`src/rtl/dio_burst_pkg.sv`:
```
// dio_burst_pkg: shared state encoding and default widths for the DIO burst sequencer
package dio_burst_pkg;
  localparam int CNT_W_DEF = 16;
  localparam int OVR_W_DEF = 8;
  typedef enum logic [1:0] {IDLE = 2'd0, ARMED = 2'd1, HIGH = 2'd2, LOW = 2'd3} state_t;
endpackage

```
`src/rtl/trig_sync_edge.sv`:
```
// trig_sync_edge: 2-FF synchronizer plus registered rising-edge strobe for an async trigger
module trig_sync_edge (
  input  logic clk,
  input  logic reset,
  input  logic trig_in,
  output logic rise
);
  logic s1, s2, s3;
  always_ff @(posedge clk) begin
    if (reset) begin
      {s1, s2, s3, rise} <= '0;
    end else begin
      s1 <= trig_in;
      s2 <= s1;
      s3 <= s2;
      rise <= s2 & ~s3;
    end
  end
endmodule

```
`src/rtl/dio_burst_sequencer.sv`:
```
// dio_burst_sequencer: tick-timed burst of N pulses on a DIO pin, started by a trigger edge
module dio_burst_sequencer
  import dio_burst_pkg::*;
#(
  parameter int CNT_W = CNT_W_DEF,
  parameter int OVR_W = OVR_W_DEF
) (
  input  logic             clk,
  input  logic             reset,
  input  logic             tick,
  input  logic             trig_in,
  input  logic             enable,
  input  logic [CNT_W-1:0] n_pulses,
  input  logic [CNT_W-1:0] high_ticks,
  input  logic [CNT_W-1:0] low_ticks,
  output logic             pulse_out,
  output logic             busy,
  output logic             done,
  output logic [CNT_W-1:0] pulse_idx,
  output logic [OVR_W-1:0] overrun_cnt
);
  state_t state;
  logic [CNT_W-1:0] n_l, h_l, l_l, phase;
  logic rise;

  function automatic logic [CNT_W-1:0] nz(input logic [CNT_W-1:0] v);
    return (v == '0) ? CNT_W'(1) : v;
  endfunction

  trig_sync_edge u_sync (.clk(clk), .reset(reset), .trig_in(trig_in), .rise(rise));

  assign busy = (state != IDLE);

  always_ff @(posedge clk) begin
    if (reset) begin
      state <= IDLE;
      n_l <= '0;
      h_l <= '0;
      l_l <= '0;
      phase <= '0;
      pulse_out <= 1'b0;
      done <= 1'b0;
      pulse_idx <= '0;
      overrun_cnt <= '0;
    end else begin
      done <= 1'b0;
      if (rise && busy && overrun_cnt != '1) overrun_cnt <= overrun_cnt + 1'b1;
      // abort wins over any tick-driven transition in the same cycle
      if (busy && !enable) begin
        state <= IDLE;
        pulse_out <= 1'b0;
      end else begin
        case (state)
          IDLE: if (rise && enable) begin
            state <= ARMED;
            n_l <= n_pulses;
            h_l <= nz(high_ticks);
            l_l <= nz(low_ticks);
            pulse_idx <= '0;
          end
          ARMED: if (tick) begin
            state <= HIGH;
            phase <= h_l;
            pulse_out <= 1'b1;
          end
          HIGH: if (tick) begin
            if (phase == CNT_W'(1)) begin
              state <= LOW;
              phase <= l_l;
              pulse_idx <= pulse_idx + 1'b1;
              pulse_out <= 1'b0;
            end else phase <= phase - 1'b1;
          end
          LOW: if (tick) begin
            if (phase == CNT_W'(1)) begin
              if (n_l != '0 && pulse_idx == n_l) begin
                state <= IDLE;
                done <= 1'b1;
              end else begin
                state <= HIGH;
                phase <= h_l;
                pulse_out <= 1'b1;
              end
            end else phase <= phase - 1'b1;
          end
        endcase
      end
    end
  end
endmodule

```
`config.mk`:
```
export PLATFORM = asap7
export DESIGN_NAME = dio_burst_sequencer
export DESIGN_NICKNAME = d
export VERILOG_FILES = /design/src/rtl/dio_burst_pkg.sv /design/src/rtl/trig_sync_edge.sv /design/src/rtl/dio_burst_sequencer.sv
export SDC_FILE = /design/constraint.sdc
export NUM_CORES = 1
export LEC_CHECK = 0
export BUFFER_PORTS_ARGS = -buffer_cell BUFx2_ASAP7_75t_R
export CAP_MARGIN = 20
export CORE_MARGIN = 1.5
export CORE_UTILIZATION = 38
export CORNER = TC
export DETAILED_ROUTE_END_ITERATION = 16
export GPL_TIMING_DRIVEN = 0
export PLACE_DENSITY = 0.7
export SLEW_MARGIN = 20
export SYNTH_ARGS = -nofsm -noshare
export SYNTH_HDL_FRONTEND = slang
export SYNTH_SLANG_ARGS = --single-unit
```
`constraint.sdc`:
```
# times in ps, capacitances in fF
create_clock -name clk -period 970 [get_ports clk]
set_clock_uncertainty 15 [all_clocks]
set_input_delay 48.5 -clock clk [delete_from_list [all_inputs] [get_ports clk]]
set_output_delay 48.5 -clock clk [all_outputs]
set_load 5 [all_outputs]
```
==> results of run 1 <==
where the power goes:
part / internal [mW] / switching, mW / total (mW) / leakage [nW]
registers: 0.120 / 0.00272 / 0.123 / 21.1
clock network: 0.0252 / 0.0387 / 0.0639 / 1.77
logic: 0.0253 / 0.0209 / 0.0463 / 63.2
critical path, stage by stage, from the launching register on:
cell and delay [ps]:
DFFHQNx1 78, AND4x1 39, AND4x2 49, OA211x2 32, AND5x2 61, BUFx6f 34, OAI21x1 11, OA211x2 37
through the flow:
stage                     cells  power [mW]  util [%]  cell area [µm²]
after global placement      751       0.170      43.3             83.7
after detailed placement    751       0.171      43.3             83.7
after global routing        817       0.239      46.0             88.9
after CTS                   817       0.233      46.0             88.9
after floorplan             572       0.162         -             75.1
final                       817       0.233      46.0             88.9
placed cells by master, fill, tap and decap left out, drive strengths merged, types with 5 or more instances in the layout:
cell / n
OR3: 13
NOR2: 13
AND3: 22
AOI21: 10
AND4: 22
INV: 69
AOI211: 11
OAI21: 15
OR4: 13
AND5: 8
AOI22: 10
DFFHQN: 96
OA211: 61
XNOR2: 13
AO21: 16
BUF: 176
AND2: 11
AO32: 5
OR2: 12
NAND2: 61
AO221: 5
OA21: 26
AO22: 7
sequential cells by signal, summed over array words and instances (netlist names):
name         flops
h_l             16
l_l             16
n_l             16
phase           16
pulse_idx       16
overrun_cnt      8
state            2
done             1
pulse_out        1
u_sync.rise      1
u_sync.s1        1
u_sync.s2        1
u_sync.s3        1
cell families (layout without fill, tap and decap cells):
family          after synthesis  after routing  share of synthesized area [%]
simple gates                182            182                           23.1
compound gates              176            176                           28.6
buf+inv                     102            245                           7.61
flops                        96             96                           37.3
xor+xnor                     16             16                           3.41
worst paths after layout:
check                           cells after the start         to
worst max register to register                      7   phase[3]
worst max-delay path                                7   phase[3]
worst min-delay path                                4     h_l[0]
worst min register to register                      1  u_sync.s2
final cells by class:
class | instances | area (µm²)
well taps | 102 | 2.97
fillers | 924 | 104
clock inverters | 2 | 0.146
flip-flops and latches | 96 | 28.0
inverters | 67 | 2.93
multi-input cells | 374 | 41.4
plain buffers | 35 | 2.78
repair buffers | 127 | 9.26
clock buffers | 14 | 1.41
layer usage:
metal / global-route usage, % / share of wire (%) / up-vias
M7: 0 / 0 / -
M6: 0 / 0 / 0
M5: 2.99 / 5.0 / 0
M4: 1.42 / 8.5 / 72
M3: 15.1 / 47 / 403
M2: 17.9 / 40 / 3234
M1: - / - / 2345
==> impl_metrics.yaml, run 1 <==
status:
  status: "completed"
sta:
  fin_tns_setup_ps: 0
  finalWorstSetupSlack_ps: 605
  fin_crit_ps: 365
  maxSlewViolCount: 0
  slew_headroom_pct: 70.8
  finalHoldViolations: 0
  fmax_mhz: 2740
  fin_crit_sh_pct: 37.6
  rsz0062_at_grt: "no"
  holdWs_ps: 5.65
  setup_viol: 0
  tightest_slew_ps: 93.5
power_and_ir_drop:
  leakagePower_nw: 86.0
  ir_worst_vdd_mv: 0.798
  p_per_area_mw_per_mm2: 2620
place:
  place.gp.congestion: 0.574
  dpl_worst_slack_ps: 610
  place.detailed.hpwl_um: 1420
  io_buffers: 77
finish:
  drive_gt1_share_pct: 44.6
  final_nets: 763
  antenna_cells: 0
  syn_to_final_growth_pct: 18.4
yosys:
  ys_seq_area_share_pct: 37.3
  yosys_warnings: 1
  synthFlopType: "DFFHQNx1"
  netlist_area_um2: 75.1
  synth_common_cells: "96 x DFFHQNx1, 67 x INVx1, 61 x NAND2x1, 61 x OA211x2, 31 x BUFx2"
  yosysMostFrequentCell: "DFFHQNx1"
  yosys_register_bits: 96
  synth_top_area_share_pct: 37.3
  synth_area_leaders: "DFFHQNx1 37%, OA211x2 9.5%, NAND2x1 7.1%"
  synth_area_per_cell_um2: 0.131
  synth.distinct_cells: 40
  synthCells: 572
  syn_nets: 625
  synthArstFlopShare_pct: 0
  synth_top_area_cell: "DFFHQNx1"
floorplan:
  dieWidth_um: 17.1
  row_count: 51
  die_h_um: 17.1
  die_area_um2: 291
  coreArea_um2: 193
  initial_core_util_pct: 38.9
  io_pins: 80
global_routing:
  grt_max_degree: 15
  grt_remaining_overflow: 0
  grt_pass1_wl_um: 2870
  grt_pass1_vias: 5676
  grt_util_all_layers_pct: 7.68
min_path:
  worstHoldStart: "high_ticks[0]"
  hold_path.class: "input pin to register"
clock_tree:
  cts_hold_buf: 50
  cts.htree.levels: 3
  cts_buffers: 9
  cts_tree: "built"
  cts_setup_buffers: 0
  clk_path_buf_depth: 2
  cts_sinks: 96
  cts-resized-gates: 0
  clk_pin_slew_ps: 28
  clockRootBuffer: "BUFx4"
  clock_latency_ps: 66
drt:
  ant_nets: 0
  wl_um: 1840
  drc: 0
  vias: 6054
  firstDrtPassIters: 4
  wl_m3_um: 860
  wl_per_cell_um: 2.25
  drt_iter0_drc: 164
  drt-vias-per-instance: 7.41
  wl_m2_um: 728
  routed-wl-m4_um: 156
worst_setup_path:
  critical_path_class: "register to register"
  critPathCaptureType: "register"
  startpoint: "phase[1]"
  critPathLaunchType: "register"
  required_ps: 1018
  regToRegSetupSlack_ps: 605
  critPathMaxFanout: 10
  r2r_start: "phase[1]"
  cp.arrival_ps: 413
job:
  drv_cap: 0
Power figures use the tool's default switching activity.
==> run 2: changes to the inputs <==
PLACE_DENSITY = 0.72   (was 0.7)
clock period = 310 ps   (was 970 ps; I/O delays follow)
==> impl_metrics.yaml, run 2 (synthesis results as in run 1) <==
status:
  status: "finished with violations"
  violations: "setup timing"
floorplan:
  die_h_um: 17.1
  io_pins: 80
  coreArea_um2: 193
  row_count: 51
  die_area_um2: 291
  initial_core_util_pct: 38.9
  dieWidth_um: 17.1
place:
  place.detailed.hpwl_um: 1430
  placed_area_um2: 83.9
  io_buffers: 77
  place.gp.congestion: 0.564
finish:
  antenna_cells: 0
  multi_input_area_um2: 41.6
  fillers: 855
  seqCellArea_um2: 28.0
  final_nets: 905
  syn_to_final_growth_pct: 34.9
  fin_util_pct: 52.4
  layout_commonest_cell: "BUFx2"
  fin_area_um2: 101
  final_cell_mix: "247 x BUFx2, 95 x DFFHQNx1, 65 x INVx1"
  drive_gt1_share_pct: 54.4
drt:
  wl_um: 2150
  vias: 7015
  wl_per_cell_um: 2.24
  ant_nets: 0
  firstDrtPassIters: 4
  drt_iter0_drc: 190
  drc: 0
  drt-vias-per-instance: 7.31
min_path:
  hold-path-endpoint: "l_l[15]"
  worstHoldStart: "low_ticks[15]"
  holdPathStages: 4
  hold_path.class: "input pin to register"
global_routing:
  grt_remaining_overflow: 0
  grt_pass1_vias: 6490
  grt_util_all_layers_pct: 8.75
  grt_pass1_wl_um: 3240
  grt_max_degree: 16
worst_setup_path:
  critPathLaunchType: "register"
  slowest_stage: "DFFHQNx1"
  slowest_delay_ps: 68
  cp.arrival_ps: 366
  cp_common_cell: "OA211x2"
  required_ps: 357
  worst_r2r_path_depth: 7
  r2r_start: "phase[10]"
  critPathCaptureType: "register"
  critical_path_class: "register to register"
  crit_chain: "AND4x2, AND2x4, OA211x2, AND5x2, BUFx6f, OAI21x1, OA211x2"
  reg2reg_to: "phase[12]"
  critPathMaxFanout: 5
  regToRegSetupSlack_ps: -9
sta:
  finalHoldViolations: 0
  fin_crit_sh_pct: 103
  setup_viol: 18
  rsz0062_at_grt: "yes"
  fin_crit_ps: 319
  tightest_slew_ps: 97.6
  fmax_mhz: 3140
  finalWorstSetupSlack_ps: -8.58
  slew_headroom_pct: 69.5
  maxSlewViolCount: 0
clock_tree:
  cts_tree: "built"
  clk_path_buf_depth: 2
  clk_pin_slew_ps: 29
  clock_latency_ps: 68
  clockRootBuffer: "BUFx4"
  cts.htree.levels: 3
  cts_sinks: 96
  cts_buffers: 9
power_and_ir_drop:
  p_clk_share_pct: 32.0
  ir_worst_vdd_mv: 2.99
  power_frac_comb_pct: 22.0
  leakagePower_nw: 105
  intPower_mw: 0.619
  seq_power_share_pct: 46.0
  p_per_area_mw_per_mm2: 8210
  switchingPower_mw: 0.213
  switching_share_pct: 25.6
  total_power_mw: 0.832
job:
  drv_cap: 0
-- run 2: metal layers --
layer	vias up	global-route usage, %	wire (µm)
M1	2629	-	-
M2	3786	17.9	733
M3	504	19.2	1090
M4	94	1.62	200
M5	2	3.51	117
M6	0	0	0
M7	-	0	0
-- run 2: how the worst max path moves through the flow --
stage,from,endpoint,slack (ps)
floorplan,pulse_idx[3],pulse_idx[15],-13
global placement,pulse_idx[0],pulse_idx[15],-34
detailed placement,phase[5],phase[12],-35
CTS,phase[4],phase[12],-7
global route,phase[10],phase[12],-13
finish,phase[10],phase[12],-9
-- run 2: worst max-delay path, delay by kind of cell (launching register included) --
family | cells | cell delay, ps
simple gates | 3 | 124
buf+inv | 1 | 28
flops | 1 | 68
compound gates | 3 | 74
-- run 2: repair_timing --
action	4_1_cts	5_1_grt
setup endpoints to repair	76	75
hold endpoints to repair	59	1
pin swaps	11	6
gates cloned	1	0
setup buffers	30	10
gates resized for setup	20	5
hold buffers	151	1
-- run 2: final cells by class --
| cell class | instances | share of cell area [%] |
|---|---|---|
| inverter | 67 | 2.92 |
| buffer | 34 | 2.99 |
| sequential | 96 | 27.6 |
| clock inverter | 1 | 0.101 |
| timing repair buffer | 270 | 20.2 |
| multi-input combinational | 374 | 41.0 |
| tap | 102 | 2.93 |
| clock buffer | 15 | 2.17 |
-- run 2: through the flow --
step / instances / hold WS [ps] / setup WS [ps] / setup TNS (ps)
2_1_floorplan: 572 / 6.55 / -13.3 / -126
3_3_place_gp: 751 / 25.0 / -33.8 / -871
3_5_place_dp: 751 / 24.4 / -35.4 / -940
4_1_cts: 949 / 0.119 / -6.58 / -36.2
5_1_grt: 959 / 1.03 / -13.0 / -167
6_report: 959 / 2.62 / -8.58 / -50.7
-- run 2: power groups by stage --
stage | clock, mW | combinational (mW) | sequential, mW
global placement | 0 | 0.133 | 0.401
CTS | 0.265 | 0.177 | 0.383
global route | 0.274 | 0.189 | 0.383
floorplan | 0 | 0.109 | 0.400
finish | 0.266 | 0.183 | 0.383
detailed placement | 0 | 0.134 | 0.401
==> run 3: changes to the inputs <==
GPL_ROUTABILITY_DRIVEN = 1   (was default)
MAX_ROUTING_LAYER = M5   (was default)
PLACE_DENSITY = 0.7   (was 0.72)
clock period = 395 ps   (was 310 ps; I/O delays follow)
==> impl_metrics.yaml, run 3 (synthesis results as in run 1) <==
worst_setup_path:
  crit_chain: "AND4x1, BUFx6f, AND2x4, OA211x2, AND5x2, NOR2x2, AOI211x1, BUFx2"
  slowest_delay_ps: 74
  slowest_stage: "DFFHQNx1"
  critPathCapture: "phase[1]"
  startpoint: "phase[5]"
  cp.arrival_ps: 412
  critical_path_class: "register to register"
  r2r_start: "phase[5]"
  critPathCaptureType: "register"
  critPathMaxFanout: 10
  critPathLaunchType: "register"
  required_ps: 435
  reg2reg_to: "phase[1]"
  worst_r2r_path_depth: 8
  regToRegSetupSlack_ps: 23
sta:
  finalHoldViolations: 0
  slew_headroom_pct: 70.3
  fin_tns_setup_ps: 0
  holdWs_ps: 2.87
  maxSlewViolCount: 0
  tightest_slew_ps: 95.0
  fmax_mhz: 2690
  setup_viol: 0
  rsz0062_at_grt: "no"
  finalWorstSetupSlack_ps: 23.3
  fin_crit_sh_pct: 94.1
  fin_crit_ps: 372
clock_tree:
  cts_sinks: 96
  clk_pin_slew_ps: 28
  cts.htree.levels: 3
  cts_buffers: 9
  clock_latency_ps: 66
  clk_path_buf_depth: 2
  cts_tree: "built"
  clockRootBuffer: "BUFx4"
finish:
  drive_gt1_share_pct: 50.3
  syn_to_final_growth_pct: 26.2
  final_cell_mix: "241 x BUFx2, 96 x DFFHQNx1, 67 x INVx1"
  seqCellArea_um2: 28.0
  fillers: 919
  antenna_cells: 0
  final_nets: 844
  multi_input_area_um2: 41.4
  layout_commonest_cell: "BUFx2"
floorplan:
  die_h_um: 17.1
  dieWidth_um: 17.1
  io_pins: 80
  die_area_um2: 291
  row_count: 51
  initial_core_util_pct: 38.9
  coreArea_um2: 193
global_routing:
  grt_pass1_wl_um: 3010
  grt_remaining_overflow: 0
  grt_util_all_layers_pct: 10.4
  grt_max_degree: 15
  grt_pass1_vias: 6047
drt:
  vias: 6461
  ant_nets: 0
  wl_um: 1950
  firstDrtPassIters: 4
  drt_iter0_drc: 176
  drt-vias-per-instance: 7.19
  wl_per_cell_um: 2.17
  drc: 0
power_and_ir_drop:
  leakagePower_nw: 92.4
  ir_worst_vdd_mv: 1.94
  p_per_area_mw_per_mm2: 6180
status:
  status: "completed"
place:
  place.detailed.hpwl_um: 1420
  place.gp.congestion: 0.619
  io_buffers: 77
  dpl_worst_slack_ps: 35.1
job:
  drv_cap: 0
min_path:
  holdPathStages: 4
  hold_path.class: "input pin to register"
run 3: repair_timing:
item,in CTS,in global routing
hold endpoints to repair,57,13
setup buffers,0,0
hold buffers,118,13
gates resized for setup,0,0
run 3: critical path: cells and delay by family (launching register included):
family                 cells  cell delay, ps
AO/OA/AOI/OAI              2              52
buffers and inverters      2              45
flip-flops                 1              74
AND/OR/NAND/NOR            4             166
run 3: where the power goes:
part	leakage (nW)	switching (mW)	total [mW]	internal [mW]
combinational	69.5	0.0549	0.126	0.0713
sequential	21.1	0.00672	0.302	0.295
clock	1.77	0.0956	0.158	0.0620
total	92.4	0.157	0.586	0.429
run 3: worst min-delay path by stage:
| stage | startpoint | endpoint |
|---|---|---|
| after detailed placement | trig_in | u_sync.s1 |
| after global routing | high_ticks[3] | h_l[3] |
| after floorplan | trig_in | u_sync.s1 |
| after global placement | trig_in | u_sync.s1 |
| after CTS | n_pulses[12] | n_l[12] |
| final | high_ticks[15] | h_l[15] |
run 3: cell type report:
type | count | share of cell area, %
inverters | 67 | 3.09
well taps | 102 | 3.14
clock inverters | 2 | 0.154
flip-flops and latches | 96 | 29.5
clock buffers | 14 | 1.49
plain buffers | 35 | 2.94
repair buffers | 208 | 16.0
multi-input cells | 374 | 43.7
run 3: layer usage:
metal / wire (µm) / global-route usage [%] / part of all wire, % / vias to the layer above
M1: - / - / - / 2507
M2: 751 / 18.4 / 39 / 3437
M3: 930 / 16.0 / 48 / 441
M4: 173 / 1.47 / 8.9 / 76
M5: 89 / 3.01 / 4.6 / 0
M6: 0 / - / 0 / 0
M7: 0 / - / 0 / -
run 3: per-stage QoR:
stage / area, µm² / cells / total power [mW] / util (%)
CTS: 93.9 / 885 / 0.582 / 48.6
floorplan: 75.1 / 572 / 0.399 / -
finish: 94.8 / 898 / 0.586 / 49.1
global placement: 83.7 / 751 / 0.418 / 43.3
detailed placement: 83.7 / 751 / 0.419 / 43.3
global route: 94.8 / 898 / 0.600 / 49.1
